### src/rtl/reg_bank_plus_pkg.sv
// Shared op encodings for the register bank and its op unit.
package reg_bank_pkg;
  localparam int OP_W = 3;
  typedef logic [OP_W-1:0] op_t;

  localparam op_t OP_NOP  = 3'b000;
  localparam op_t OP_LOAD = 3'b001;
  localparam op_t OP_CLR  = 3'b010;
  localparam op_t OP_INC  = 3'b011;
  localparam op_t OP_DEC  = 3'b100;
  localparam op_t OP_SHL  = 3'b101;
  localparam op_t OP_SHR  = 3'b110;
  localparam op_t OP_ROL  = 3'b111;
endpackage

### src/rtl/reg_bank_plus_if.sv
// Write/modify port and two read ports of the register bank, plus status flags.
interface reg_bank_plus_if #(
  parameter int WIDTH = 4,
  parameter int DEPTH = 4
);
  import reg_bank_pkg::*;
  localparam int ADDR_W = $clog2(DEPTH);

  logic              wr_en;
  op_t               op;
  logic [ADDR_W-1:0] wr_addr;
  logic [WIDTH-1:0]  data_in;
  logic [ADDR_W-1:0] rd_addr_a;
  logic [ADDR_W-1:0] rd_addr_b;
  logic [WIDTH-1:0]  data_out_a;
  logic [WIDTH-1:0]  data_out_b;
  logic              flag_z;
  logic              flag_c;
  logic              op_err;

  modport master (
    output wr_en, op, wr_addr, data_in, rd_addr_a, rd_addr_b,
    input  data_out_a, data_out_b, flag_z, flag_c, op_err
  );
  modport slave (
    input  wr_en, op, wr_addr, data_in, rd_addr_a, rd_addr_b,
    output data_out_a, data_out_b, flag_z, flag_c, op_err
  );
endinterface

### src/rtl/reg_bank_plus_op_unit.sv
// Combinational in-place op: (op, R, data_in) -> (result, carry). NOP passes R through.
module reg_op_unit
  import reg_bank_pkg::*;
#(
  parameter int WIDTH = 4
) (
  input  op_t              op,
  input  logic [WIDTH-1:0] r,
  input  logic [WIDTH-1:0] data_in,
  output logic [WIDTH-1:0] result,
  output logic             carry
);
  always_comb begin
    result = r;
    carry  = 1'b0;
    case (op)
      OP_LOAD: result = data_in;
      OP_CLR:  result = '0;
      // Extra top bit captures carry-out on INC and borrow on DEC.
      OP_INC:  {carry, result} = {1'b0, r} + (WIDTH+1)'(1);
      OP_DEC:  {carry, result} = {1'b0, r} - (WIDTH+1)'(1);
      OP_SHL:  {carry, result} = {r, 1'b0};
      OP_SHR:  {result, carry} = {1'b0, r};
      OP_ROL: begin
        result = {r[WIDTH-2:0], r[WIDTH-1]};
        carry  = r[WIDTH-1];
      end
      default: begin
        result = r;
        carry  = 1'b0;
      end
    endcase
  end
endmodule

### src/rtl/reg_bank_plus.sv
// DEPTH x WIDTH register bank: one modify port, two registered read ports with write-first bypass.
// Out-of-range writes are dropped with a one-cycle op_err; out-of-range reads return 0.
module reg_bank_plus
  import reg_bank_pkg::*;
#(
  parameter int WIDTH = 4,
  parameter int DEPTH = 4
) (
  input logic          clk,
  input logic          clear_n,
  reg_bank_plus_if.slave bus
);
  localparam int ADDR_W = $clog2(DEPTH);

  logic [WIDTH-1:0] regs [DEPTH];
  logic [WIDTH-1:0] cur, result, nxt_a, nxt_b;
  logic [WIDTH-1:0] out_a, out_b;
  logic             carry, z_q, c_q, err_q;
  logic             wr_ok, do_write, rd_a_ok, rd_b_ok;

  assign wr_ok    = int'(bus.wr_addr) < DEPTH;
  assign rd_a_ok  = int'(bus.rd_addr_a) < DEPTH;
  assign rd_b_ok  = int'(bus.rd_addr_b) < DEPTH;
  assign do_write = bus.wr_en && wr_ok && (bus.op != OP_NOP);

  always_comb begin
    cur = '0;
    if (wr_ok) cur = regs[bus.wr_addr];
  end

  reg_op_unit #(.WIDTH(WIDTH)) u_op (
    .op      (bus.op),
    .r       (cur),
    .data_in (bus.data_in),
    .result  (result),
    .carry   (carry)
  );

  // Reads see the register contents as they will be after this edge.
  always_comb begin
    nxt_a = '0;
    nxt_b = '0;
    if (rd_a_ok) nxt_a = (do_write && bus.rd_addr_a == bus.wr_addr) ? result : regs[bus.rd_addr_a];
    if (rd_b_ok) nxt_b = (do_write && bus.rd_addr_b == bus.wr_addr) ? result : regs[bus.rd_addr_b];
  end

  always_ff @(posedge clk) begin
    if (!clear_n) begin
      for (int i = 0; i < DEPTH; i++) regs[i] <= '0;
      out_a <= '0;
      out_b <= '0;
      z_q   <= 1'b0;
      c_q   <= 1'b0;
      err_q <= 1'b0;
    end else begin
      if (do_write) begin
        regs[bus.wr_addr] <= result;
        z_q               <= (result == '0);
        c_q               <= carry;
      end
      out_a <= nxt_a;
      out_b <= nxt_b;
      err_q <= bus.wr_en && !wr_ok;
    end
  end

  assign bus.data_out_a = out_a;
  assign bus.data_out_b = out_b;
  assign bus.flag_z     = z_q;
  assign bus.flag_c     = c_q;
  assign bus.op_err     = err_q;
endmodule

### src/flat_wrapper.sv
// flat-port wrapper written by rule: the top's interface ports become plain ports
module reg_bank_plus_flat import reg_bank_pkg::*;
#(
  parameter int WIDTH = 4,
  parameter int DEPTH = 4
)
  (clk, clear_n, bus_wr_en, bus_op, bus_wr_addr, bus_data_in, bus_rd_addr_a, bus_rd_addr_b, bus_data_out_a, bus_data_out_b, bus_flag_z, bus_flag_c, bus_op_err);
  reg_bank_plus_if #(.WIDTH(WIDTH), .DEPTH(DEPTH)) bus_i ();
  input logic clk;
  input logic clear_n;
  input wire logic [$bits(bus_i.wr_en)-1:0] bus_wr_en;
  input wire logic [$bits(bus_i.op)-1:0] bus_op;
  input wire logic [$bits(bus_i.wr_addr)-1:0] bus_wr_addr;
  input wire logic [$bits(bus_i.data_in)-1:0] bus_data_in;
  input wire logic [$bits(bus_i.rd_addr_a)-1:0] bus_rd_addr_a;
  input wire logic [$bits(bus_i.rd_addr_b)-1:0] bus_rd_addr_b;
  output wire logic [$bits(bus_i.data_out_a)-1:0] bus_data_out_a;
  output wire logic [$bits(bus_i.data_out_b)-1:0] bus_data_out_b;
  output wire logic [$bits(bus_i.flag_z)-1:0] bus_flag_z;
  output wire logic [$bits(bus_i.flag_c)-1:0] bus_flag_c;
  output wire logic [$bits(bus_i.op_err)-1:0] bus_op_err;
  assign bus_i.wr_en = bus_wr_en;
  assign bus_i.op = bus_op;
  assign bus_i.wr_addr = bus_wr_addr;
  assign bus_i.data_in = bus_data_in;
  assign bus_i.rd_addr_a = bus_rd_addr_a;
  assign bus_i.rd_addr_b = bus_rd_addr_b;
  assign bus_data_out_a = bus_i.data_out_a;
  assign bus_data_out_b = bus_i.data_out_b;
  assign bus_flag_z = bus_i.flag_z;
  assign bus_flag_c = bus_i.flag_c;
  assign bus_op_err = bus_i.op_err;
  reg_bank_plus #(.WIDTH(WIDTH), .DEPTH(DEPTH)) u_core (.clk(clk), .clear_n(clear_n), .bus(bus_i));
endmodule
### config.mk
export PLATFORM = asap7
export DESIGN_NAME = reg_bank_plus_flat
export DESIGN_NICKNAME = d
export VERILOG_FILES = /design/src/rtl/reg_bank_plus_pkg.sv /design/src/rtl/reg_bank_plus_if.sv /design/src/rtl/reg_bank_plus_op_unit.sv /design/src/rtl/reg_bank_plus.sv /design/src/flat_wrapper.sv
export SDC_FILE = /design/constraint.sdc
export NUM_CORES = 1
export LEC_CHECK = 0
export BUFFER_PORTS_ARGS = -buffer_cell BUFx4_ASAP7_75t_R
export CELL_PAD_IN_SITES_DETAIL_PLACEMENT = 0
export CELL_PAD_IN_SITES_GLOBAL_PLACEMENT = 1
export CORE_MARGIN = 0.75
export CORE_UTILIZATION = 40
export CORNER = TC
export DETAILED_ROUTE_END_ITERATION = 8
export GPL_TIMING_DRIVEN = 0
export PLACE_DENSITY_LB_ADDON = 0.1
export SLEW_MARGIN = 40
export SYNTH_ARGS = -nofsm -noshare
export SYNTH_HDL_FRONTEND = slang
export SYNTH_HIERARCHICAL = 1
export SYNTH_MINIMUM_KEEP_SIZE = 0
export SYNTH_SLANG_ARGS = --single-unit
export TNS_END_PERCENT = 10
### constraint.sdc
# times in ps, capacitances in fF
create_clock -name clk -period 1100 [get_ports clk]
set_input_delay 55 -clock clk [delete_from_list [all_inputs] [get_ports clk]]
set_output_delay 55 -clock clk [all_outputs]
set_load 0.5 [all_outputs]
==> results of run 1 <==
==> synthesized netlist by cell type (all sizes together), types with 7 or more instances <==
cell type,count
OA211,33
AO21,27
AND2,9
AND4,7
INV,39
OA21,7
AND3,18
NAND2,26
OR4,12
DFFHQN,26
BUF,17
NOR2,7
==> path summary, 6_finish.rpt <==
path | start | endpoint | slack (ps) | cells past startpoint
worst max-delay path | bus_wr_addr[1] | u_core/bus.flag_z$_SDFFE_PN0P_ | 694 | 12
worst min-delay path | bus_wr_addr[0] | u_core/regs[3][1]$_DFFE_PP_ | 66 | 4
worst max register to register | u_core/regs[2][3]$_SDFFCE_PN0P_ | u_core/bus.flag_z$_SDFFE_PN0P_ | 704 | 10
worst min register to register | u_core/bus.flag_c$_SDFFE_PN0P_ | u_core/bus.flag_c$_SDFFE_PN0P_ | 75 | 2
==> where the power goes <==
| part | switching, mW | internal (mW) |
|---|---|---|
| Clock | 0.00904 | 0.00324 |
| Sequential | 0.000725 | 0.0296 |
| Combinational | 0.0106 | 0.0110 |
| Total | 0.0204 | 0.0438 |
==> registers in the layout, indices dropped and copies added (netlist names) <==
register,flops
u_core/bus.data_out_b,4
u_core/bus.flag_z,1
u_core/bus.flag_c,1
u_core/regs,16
u_core/bus.data_out_a,4
==> stage by stage <==
step / utilization [%] / hold slack, ps / power, mW / setup slack [ps]
detailed placement: 46.8 / 75.8 / 0.0533 / 635
global route: 47.2 / 64.9 / 0.0663 / 682
CTS: 47.2 / 65.4 / 0.0644 / 698
global placement: 46.8 / 76.1 / 0.0533 / 632
finish: 47.2 / 65.8 / 0.0643 / 694
floorplan: - / 74.9 / 0.0478 / 689
==> metal layers <==
layer / vias to the layer above / wire length, um
M6: 0 / 0
M7: - / 0
M3: 127 / 333
M4: 22 / 44
M5: 0 / 17
M1: 978 / -
M2: 1322 / 272
==> layout make-up <==
cell class              instances  area, um2
fillers                       408       37.5
flip-flops and latches         26       7.58
clock buffers                   3      0.219
well taps                      62       1.81
repair buffers                 23       2.35
clock inverters                 1     0.0729
plain buffers                  17       1.46
multi-input cells             176       18.2
inverters                      39       1.72
tie cells                       1     0.0437
==> cell usage in the layout (no fill, tap or decap), types with 3 or more instances in the layout <==
cell type	synthesis	layout
INVx1	38	38
OA211x2	33	33
AO21x1	27	27
NAND2x1	26	26
DFFHQNx1	26	26
BUFx4	0	23
AND3x1	18	18
BUFx2	10	13
OR4x1	12	12
AND2x2	9	9
NOR2x1	7	7
AND4x1	7	7
OA21x2	7	7
BUFx3	5	5
AO221x1	5	5
AND5x1	4	4
AO32x1	3	3
==> logic make-up (layout without fill, tap and decap cells) <==
| group | count (synthesis) | after routing |
|---|---|---|
| AND/OR/NAND/NOR | 89 | 89 |
| AO/OA/AOI/OAI | 82 | 82 |
| buffers and inverters | 56 | 83 |
| flip-flops | 26 | 26 |
| XOR/XNOR | 5 | 5 |
| other | 1 | 1 |
==> worst max-delay path: stages <==
cell     delay (ps)
BUFx4            25
BUFx3            30
BUFx2            38
OA211x2          38
AO21x1           39
AND2x2           31
AO221x1          30
AO221x1          31
AO21x1           44
OR4x1            45
NAND2x1          11
OA211x2          28
==> summary.txt, run 1 <==
Layout
  • Finished Layout Cells: 348
  • Finished Cell Area: 33.5 um2
  • Area grow syn2layout: 15.3%
  • Share of cells above drive strength 1: 35.7%
  • Antenna diodes: 0
  • Final nets: 303

Global routing
  • Most used routing layer: M2
  • Congestion Overflow GR: 0
  • M2 global-route usage: 19.0%
  • Total GRT Usage: 8.28%
  • M4 Use GR: 1.72%
  • Number of global-route vias before repair: 2151
  • First-pass GRT wire length: 1040 um
  • Largest net degree at the start of global routing: 16
  • M3 GRT Util: 17.2%

Clock tree
  • CTS HTree Levels: 1
  • Clock Pin Slew Worst Setup and Hold Paths: 50 ps
  • CTS tree: built
  • # hold bufs at CTS: 0
  • Clk sinks: 26
  • Post-CTS resize count: 0
  • Clk root buf: BUFx2
  • Worst skew pair latency: 53 ps
  • Post-CTS setup buffers: 0
  • Cts bufs inserted: 3
  • Clock tree buffer depth: 2

Place
  • Placed Cells: 344
  • Placed cell area: 33.2 um2
  • Post-DP HPWL: 518 um
  • Routability cong.: 0.596
  • PortBufs: 23

Route
  • ANT nets after route: 0
  • Pre-antenna DRT Iters: 3
  • Wire per inst: 1.92 um
  • Via density: 7.04
  • Initial DRC Count: 26
  • Number of remaining DRC errors: 0
  • Overall routed net length: 667 um
  • Vias: 2449

Floorplanning
  • Core Region: 71.0 um2
  • Die height: 10.0 um
  • Die Wd: 10.0 um
  • Initial core utilization: 40.9%
  • IO Pins: 27
  • Die area: 100 um2
  • FP Rows: 31

Synth
  • Synth warn: 34
  • Net Count, Synth: 275
  • Post-synth ARST share: 0%
  • Simple-Gate Fraction of Synth Area: 28.7%
  • Sequential area share after synthesis: 26.1%
  • Avg Cell Area, Syn: 0.112 um2
  • Xor/xnor share of the synthesized area: 2.86%
  • Synth area leader: DFFHQNx1
  • Synthesis-stage register bit count: 26
  • Post-synthesis compound-gate area fraction: 31.2%
  • Syn Inst Count: 259
  • Synth top area cells: DFFHQNx1, OA211x2, AO21x1
  • Largest family of logic cells by synthesized area: compound AO/OA/AOI/OAI gates
  • Synthesized cell area: 29.0 um2
  • Primary FF master, synth: DFFHQNx1
  • Synth top area share: 26.1%
  • Synth unique cells: 31
  • Adder-Cell Fraction of Synth Area: 0%

STA
  • Fin crit share: 37.0%
  • Final critical-path required period: 406 ps
  • Setup total negative slack: 0 ps
  • Clock Skew: 6.79 ps
  • Worst-Margin Slew: 67.7 ps
  • Count of final setup violators: 0
  • Slew Viols, Final: 0
  • Max_slew headroom: 78.9%
  • Final Hold Fails: 0
  • F_max: 2460 MHz
  • RSZ-0062 raised after global routing: false

Worst setup path
  • CP Capture Type: flip-flop
  • Worst Path Required: 1143 ps
  • CP Max Fanout: 10
  • Worst path arrival time: 449 ps
  • Crit path kind: in -> reg
  • Setup crit start kind: primary input

Min path
  • Worst min path class: in -> reg

Job
  • Max-Cap Viols: 0

Power
  • Pleak: 29.6 nW
  • Pwr Density: 1920 nW/um2
  • Peak VDD IR: 0.449 mV

Run status
  • Status: finished clean
Note: power is estimated with default switching activity, not from simulation.
==> inputs of run 2 (changes only) <==
--- a/config.mk
+++ b/config.mk
@@ -5,6 +5,7 @@
 export SDC_FILE = /design/constraint.sdc
 export NUM_CORES = 1
 export LEC_CHECK = 0
+export ABC_AREA = 1
 export BUFFER_PORTS_ARGS = -buffer_cell BUFx4_ASAP7_75t_R
 export CELL_PAD_IN_SITES_DETAIL_PLACEMENT = 0
 export CELL_PAD_IN_SITES_GLOBAL_PLACEMENT = 1
==> constraint.sdc (replaced) <==
# times in ps, capacitances in fF
create_clock -name clk -period 350 [get_ports clk]
set_input_delay 17.5 -clock clk [delete_from_list [all_inputs] [get_ports clk]]
set_output_delay 17.5 -clock clk [all_outputs]
set_load 0.5 [all_outputs]
==> run 2 against run 1 <==
Compared with the run above:
- die area rose by 8.5%
- via count shrank 2.4%
- synthesized cell count up 6.6%
- global-route usage decreased by 0.75 points
- worst setup slack got worse by 680 ps
- critical path type is now reg -> reg
- largest cell class unchanged
- highest routed layer unchanged
==> summary.txt, run 2 <==
Run status
  • Status: finished clean

Layout
  • Share of cells above drive strength 1: 30.7% (-5.0 points)
  • Finished Layout Cells: 380 (+9.2%)
  • Commonest cells after routing, fill and taps aside: INVx1, NAND2x1, AOI21x1, DFFHQNx1, AO21x1
  • Area grow syn2layout: 17.8%
  • Antenna diodes: 0 (unchanged)
  • Biggest register: u_core/regs
  • Max FFs per register: 16 (unchanged)
  • Final nets: 333 (+9.9%)
  • Commonest non-fill, non-tap cell in the layout: INVx1

Place
  • Placed Cells: 361 (+4.9%)
  • Routability cong.: 0.556 (-6.8%)
  • PortBufs: 21 (-8.7%)
  • Post-DP HPWL: 533 um (+2.9%)

Synth
  • Primary FF master, synth: DFFHQNx1
  • Post-synth ARST share: 0% (unchanged)
  • Synth top area cells: DFFHQNx1, NAND2x1, AOI21x1
  • Synthesized cell area: 32.0 um2 (+10%)
  • Synth unique cells: 32 (+3.2%)
  • Synth area leader: DFFHQNx1
  • Synthesis-stage register bit count: 26 (unchanged)
  • Net Count, Synth: 292 (+6.2%)
  • Avg Cell Area, Syn: 0.116 um2 (+3.3%)
  • Post-synth top cells: INVx1, NAND2x1, AOI21x1
  • Top-count cell post-synth: INVx1
  • Syn Inst Count: 276 (+6.6%)
  • Synth top area share: 23.7% (-2.4 points)
  • Synth warn: 34 (unchanged)
  • Sequential area share after synthesis: 23.7% (-2.4 points)

Floorplanning
  • Die Wd: 10.4 um (+4.2%)
  • Die area: 109 um2 (+8.5%)
  • Initial core utilization: 41.5% (+0.61 points)
  • Core Region: 77.0 um2 (+8.5%)
  • Die height: 10.4 um (+4.2%)
  • FP Rows: 32 (+3.2%)
  • IO Pins: 27 (unchanged)

Clock tree
  • Clk sinks: 26 (unchanged)
  • Clock Pin Slew Worst Setup and Hold Paths: 52 ps (+2 ps)
  • CTS HTree Levels: 1 (unchanged)
  • Worst skew pair latency: 54 ps (about the same)
  • Clock tree buffer depth: 2 (unchanged)
  • Clk root buf: BUFx2
  • CTS tree: built
  • Cts bufs inserted: 3 (unchanged)

STA
  • Final Hold Fails: 0 (unchanged)
  • Max_slew headroom: 73.4% (-5.4 points)
  • Fin crit share: 96.7%
  • RSZ-0062 raised after global routing: false
  • Slew Viols, Final: 0 (unchanged)
  • F_max: 2950 MHz
  • Clock Skew: 7.14 ps (+0.345 ps)
  • Count of final setup violators: 0 (unchanged)
  • Final critical-path required period: 339 ps
  • Worst-Margin Slew: 85.1 ps (+17.4 ps)
  • Setup total negative slack: 0 ps (unchanged)

Worst setup path
  • CP Capture Type: flip-flop
  • Setup crit start kind: flip-flop
  • Critical Path, Cell by Cell: AO21x1, AO21x1, NAND2x1, BUFx6f, NOR2x1, NAND2x1, AOI21x1, AOI21x1, NAND2x2, INVx1, AND3x1, AO32x1
  • Worst path arrival time: 380 ps (-69 ps)
  • Delay-heaviest family, CP: compound AO/OA/AOI/OAI gates
  • Worst path bufs/invs: 2 (-1)
  • Slowest-stage cell, CP: DFFHQNx1
  • Worst Path Required: 392 ps (-751 ps)
  • Crit path kind: reg -> reg
  • CP max stage delay: 75 ps (+30 ps)
  • CP Max Fanout: 7 (-3)

Route
  • Via density: 6.29 (-11%)
  • Wire per inst: 1.75 um (-8.7%)
  • Initial DRC Count: 33 (+27%)
  • Number of remaining DRC errors: 0 (unchanged)
  • Pre-antenna DRT Iters: 2 (-1)
  • Vias: 2391 (-2.4%)
  • Overall routed net length: 665 um (-0.30%)
  • ANT nets after route: 0 (unchanged)

Global routing
  • Congestion Overflow GR: 0 (unchanged)
  • First-pass GRT wire length: 1050 um (+0.77%)
  • Total GRT Usage: 7.54% (-0.75 points)
  • Largest net degree at the start of global routing: 16 (unchanged)
  • Number of global-route vias before repair: 2188 (+1.7%)

Power
  • Pwr Density: 6080 nW/um2 (+220%)
  • Peak VDD IR: 1.60 mV (+260%)
  • Pleak: 31.1 nW (+5.1%)

Min path
  • Worst min path class: in -> reg

Job
  • Max-Cap Viols: 0 (unchanged)
-- run 2: final timing paths --
kind              depth (start not counted)                       startpoint                                  end  slack (ps)
hold / removal                            4                          clear_n  u_core/bus.data_out_b[0]$_SDFF_PN0_           8
hold reg to reg                           2   u_core/bus.flag_z$_SDFFE_PN0P_       u_core/bus.flag_z$_SDFFE_PN0P_          63
setup / recovery                         12  u_core/regs[0][1]$_SDFFCE_PN0P_       u_core/bus.flag_z$_SDFFE_PN0P_          11
setup reg to reg                         12  u_core/regs[0][1]$_SDFFCE_PN0P_       u_core/bus.flag_z$_SDFFE_PN0P_          11
-- run 2: area by class of cell --
| class | count | area, um2 |
|---|---|---|
| buffer | 13 | 1.24 |
| clock buffer | 3 | 0.219 |
| clock inverter | 1 | 0.0729 |
| fill | 459 | 39.3 |
| inverter | 49 | 2.30 |
| multi-input combinational | 187 | 20.9 |
| sequential | 26 | 7.58 |
| tap | 64 | 1.87 |
| tie | 1 | 0.0437 |
| timing repair buffer | 36 | 3.44 |
-- run 2: timing repair --
item	CTS	global route
gates resized for setup	1	3
setup endpoints to repair	4	9
endpoints found under the hold margin	8	0
hold buffers	1	0
setup buffers	1	13
-- run 2: power breakdown --
group	internal, mW	total (mW)	switching, mW
clock network	0.0102	0.0395	0.0293
registers	0.0952	0.0983	0.00315
logic	0.0394	0.0912	0.0518
total	0.145	0.229	0.0842
-- run 2: worst register-to-register path, stage delays in order (launching register included) --
cell and delay (ps):
DFFHQNx1 75, AO21x1 29, AO21x1 26, NAND2x1 15, BUFx6f 24, NOR2x1 18
NAND2x1 20, AOI21x1 15, AOI21x1 19, NAND2x2 14, INVx1 21, AND3x1 29
AO32x1 24
-- run 2: cells by family after synthesis --
logic type / after synthesis / share of synthesized area (%)
simple gates: 88 / 29.1
buf+inv: 62 / 10.9
flops: 26 / 23.7
xor+xnor: 6 / 3.01
compound gates: 93 / 33.1
other cells: 1 / 0.137
-- run 2: per-stage QoR --
| stage | setup slack [ps] | util [%] | hold WS (ps) | power (mW) | instance area [um2] |
|---|---|---|---|---|---|
| 6_report | 11.5 | 48.9 | 7.57 | 0.229 | 37.7 |
| 5_1_grt | 0.552 | 48.9 | 5.24 | 0.237 | 37.7 |
| 4_1_cts | 0.170 | 47.3 | 6.96 | 0.224 | 36.5 |
| 3_5_place_dp | -9.97 | 46.7 | 58.2 | 0.189 | 36.0 |
| 3_3_place_gp | -11.5 | 46.7 | 58.5 | 0.189 | 36.0 |
| 2_1_floorplan | 29.2 | - | 44.4 | 0.170 | 32.0 |
-- run 2: routing by layer --
| layer | GRT usage, % | wire (um) | share of wire, % | up-vias |
|---|---|---|---|---|
| M2 | 19.4 | 310 | 47 | 1292 |
| M7 | 0 | 0 | 0 | - |
| M6 | 0 | 0 | 0 | 0 |
| M1 | - | - | - | 991 |
| M4 | 1.07 | 33 | 5.0 | 12 |
| M5 | 1.38 | 8 | 1.2 | 0 |
| M3 | 14.6 | 314 | 47 | 96 |
==> inputs of run 3 (changes only) <==
--- a/config.mk
+++ b/config.mk
@@ -14,11 +14,9 @@
 export CORNER = TC
 export DETAILED_ROUTE_END_ITERATION = 8
 export GPL_TIMING_DRIVEN = 0
-export PLACE_DENSITY_LB_ADDON = 0.1
+export PLACE_DENSITY = 0.74
 export SLEW_MARGIN = 40
 export SYNTH_ARGS = -nofsm -noshare
 export SYNTH_HDL_FRONTEND = slang
-export SYNTH_HIERARCHICAL = 1
-export SYNTH_MINIMUM_KEEP_SIZE = 0
 export SYNTH_SLANG_ARGS = --single-unit
 export TNS_END_PERCENT = 10
==> run 3 against run 2 <==
Compared with the run above:
- clock power shrank 12%
- wire length down 5.0%
- worst hold slack worse by 4.9 ps
- clock skew decreased by 1.8 ps
- fmax grew 12%
- cell count up 1.1%
- sequential power barely moved
- synthesized area rose by 4.2%
- design area decreased by 0.43%
==> summary.txt, run 3 <==
Layout
  • Antenna diodes: 0 (unchanged)
  • Share of cells above drive strength 1: 20.1% (-11 points)
  • Final nets: 336 (+0.90%)
  • Storage element area: 7.58 um2 (unchanged)
  • Commonest cells after routing, fill and taps aside: INVx1, OAI21x1, NAND2x1, AOI21x1, AO21x1
  • Area grow syn2layout: 12.6%
  • Max FFs per register: 16 (unchanged)
  • Biggest register: u_core.regs
  • Fillers: 477 (+3.9%)
  • Multi-input gate area: 22.1 um2 (+5.9%)
  • Commonest non-fill, non-tap cell in the layout: INVx1

STA
  • Clock Skew: 5.36 ps (-1.78 ps)
  • F_max: 3300 MHz (+12%)
  • Max_slew headroom: 76.4% (+3.0 points)
  • Setup total negative slack: 0 ps (unchanged)
  • Final critical-path required period: 303 ps (-35.6 ps)
  • Fin crit share: 86.6% (-10 points)
  • Worst-Margin Slew: 75.4 ps (-9.66 ps)
  • Slew Viols, Final: 0 (unchanged)
  • Final Hold Fails: 0 (unchanged)
  • RSZ-0062 raised after global routing: false
  • Count of final setup violators: 0 (unchanged)

Synth
  • Synth area leader: DFFHQNx1
  • Syn Inst Count: 295 (+6.9%)
  • Post-synth top cells: INVx1, NAND2x1, OAI21x1
  • Post-synth ARST share: 0% (unchanged)
  • Synthesis-stage register bit count: 26 (unchanged)
  • Top-count cell post-synth: INVx1
  • Synthesized cell area: 33.3 um2 (+4.2%)
  • Synth top area share: 22.7% (-0.96 points)
  • Synth top area cells: DFFHQNx1, OAI21x1, AOI21x1
  • Sequential area share after synthesis: 22.7% (-0.96 points)
  • Primary FF master, synth: DFFHQNx1
  • Synth warn: 1 (-97%)
  • Net Count, Synth: 311 (+6.5%)
  • Avg Cell Area, Syn: 0.113 um2 (-2.5%)
  • Synth unique cells: 31 (-3.1%)

Job
  • Max-Cap Viols: 0 (unchanged)

Power
  • Design Power: 0.225 mW (-2.0%)
  • Pwr Density: 5980 nW/um2 (-1.6%)
  • Pleak: 29.9 nW (-3.8%)
  • Cell Int Power: 0.140 mW (-3.4%)
  • NetSw: 0.0846 mW (+0.51%)
  • Peak VDD IR: 1.56 mV (-2.6%)
  • Sw Ratio: 37.7% (+0.93 points)
  • Combinational share of power: 39.7% (about the same)
  • Sequential share of power: 44.8% (+1.9 points)
  • Clk pwr share: 15.5% (-1.7 points)

Worst setup path
  • CP Capture Type: flip-flop
  • R2R cell count: 10 (-2)
  • Worst path arrival time: 340 ps (-40 ps)
  • Setup crit start kind: flip-flop
  • Crit path kind: reg -> reg
  • R2R Setup Slk: 47 ps (+36 ps)
  • CP Max Fanout: 6 (-1)
  • Worst Path Required: 387 ps (-5 ps)

Clock tree
  • Clk sinks: 26 (unchanged)
  • Post-CTS setup buffers: 0 (-1)
  • Worst skew pair latency: 51 ps (-3 ps)
  • Cts bufs inserted: 3 (unchanged)
  • Clock tree buffer depth: 2 (unchanged)
  • # hold bufs at CTS: 0 (-1)
  • Post-CTS resize count: 0 (-1)
  • CTS HTree Levels: 1 (unchanged)
  • Clk root buf: BUFx2
  • CTS tree: built
  • Clock Pin Slew Worst Setup and Hold Paths: 44 ps (-8 ps)

Route
  • Number of remaining DRC errors: 0 (unchanged)
  • ANT nets after route: 0 (unchanged)
  • Vias: 2372 (-0.79%)
  • Overall routed net length: 632 um (-5.0%)
  • Via density: 6.18 (-1.8%)
  • Pre-antenna DRT Iters: 2 (unchanged)
  • Wire per inst: 1.65 um (-6.0%)
  • Initial DRC Count: 34 (+3.0%)

Run status
  • Status: finished clean

Global routing
  • Total GRT Usage: 7.24% (-0.29 points)
  • Congestion Overflow GR: 0 (unchanged)
  • Number of global-route vias before repair: 2248 (+2.7%)
  • First-pass GRT wire length: 1040 um (-0.76%)
  • Largest net degree at the start of global routing: 14 (-2)

Place
  • Post-DP HPWL: 536 um (+0.62%)
  • PortBufs: 20 (-4.8%)
  • Routability cong.: 0.517 (-7.0%)

Floorplanning
  • Die area: 113 um2 (+3.6%)
  • Core Region: 80.8 um2 (+5.0%)
  • FP Rows: 33 (+3.1%)
  • IO Pins: 27 (unchanged)
  • Die height: 10.6 um (+1.8%)
  • Die Wd: 10.6 um (+1.8%)
  • Initial core utilization: 41.2% (-0.30 points)

Min path
  • Hold depth: 3 (-1)
  • Worst min path class: in -> reg
## run 3: cell count changes in the layout (fill, tap and decap cells not counted), sizes merged, moves of 3 or more
cell / change
NAND2: -7
NAND3: -6
XOR2: -3
AO22: -9
OAI21: +28
OR3: +7
AO32: -7
OA21: -4
BUF: -19
AO21: +4
NOR2: +14
## run 3: path summary, 6_finish.rpt
path	start	endpoint
max reg2reg	u_core.regs[2][0]$_SDFFCE_PN0P_	u_core.regs[3][1]$_DFFE_PP_
min	clear_n	u_core.regs[0][1]$_SDFFCE_PN0P_
max	u_core.regs[2][0]$_SDFFCE_PN0P_	u_core.regs[3][1]$_DFFE_PP_
min reg2reg	u_core.bus.flag_c$_SDFFE_PN0P_	u_core.bus.flag_c$_SDFFE_PN0P_
## run 3: worst max-delay path: stages, from the launching register on
cell and delay, ps:
DFFHQNx1 80, OAI21x1 30, NOR2x1 21, NOR2x2 28
XNOR2x1 32, NAND2x1 14, NAND2x1 14, OAI21x1 19
INVx2 18, NAND2x2 15, AOI21x1 14
## run 3: power groups by stage
stage / logic, mW / clock network, mW / registers [mW]
CTS: 0.0900 / 0.0355 / 0.101
global route: 0.0943 / 0.0383 / 0.101
global placement: 0.0895 / 0 / 0.105
finish: 0.0891 / 0.0347 / 0.101
floorplan: 0.0736 / 0 / 0.104
detailed placement: 0.0899 / 0 / 0.105
## run 3: cell type report
type | instances | area share [%]
buffer | 10 | 3.19
clock buffer | 3 | 0.583
inverter | 50 | 6.30
multi-input combinational | 208 | 59.0
sequential | 26 | 20.2
tap | 66 | 5.13
tie | 1 | 0.117
timing repair buffer | 20 | 5.44
## run 3: cells by family after synthesis
logic type,after synthesis,share of synthesized area [%]
compound gates,106,35.3
simple gates,98,29.2
buf+inv,60,10.7
flops,26,22.7
xor+xnor,4,1.97
other cells,1,0.131
## run 3: per-stage QoR
step | hold slack [ps] | utilization (%) | cells | setup slack, ps | area (um2)
3_5_place_dp | 52.3 | 46.1 | 381 | 38.3 | 37.3
6_report | 2.69 | 46.4 | 384 | 47.1 | 37.5
5_1_grt | 1.23 | 46.4 | 384 | 29.7 | 37.5
2_1_floorplan | 46.4 | - | 295 | 77.6 | 33.3
4_1_cts | 2.42 | 46.4 | 384 | 45.6 | 37.5
3_3_place_gp | 51.6 | 46.1 | 381 | 39.4 | 37.3
## run 3: routing by layer
metal / up-vias / global-route usage (%) / wire length [um]
M1: 1012 / - / -
M2: 1257 / 17.0 / 271
M3: 96 / 15.5 / 318
M4: 7 / 1.02 / 36
M5: 0 / 1.25 / 6
M6: 0 / 0 / 0
M7: - / 0 / 0
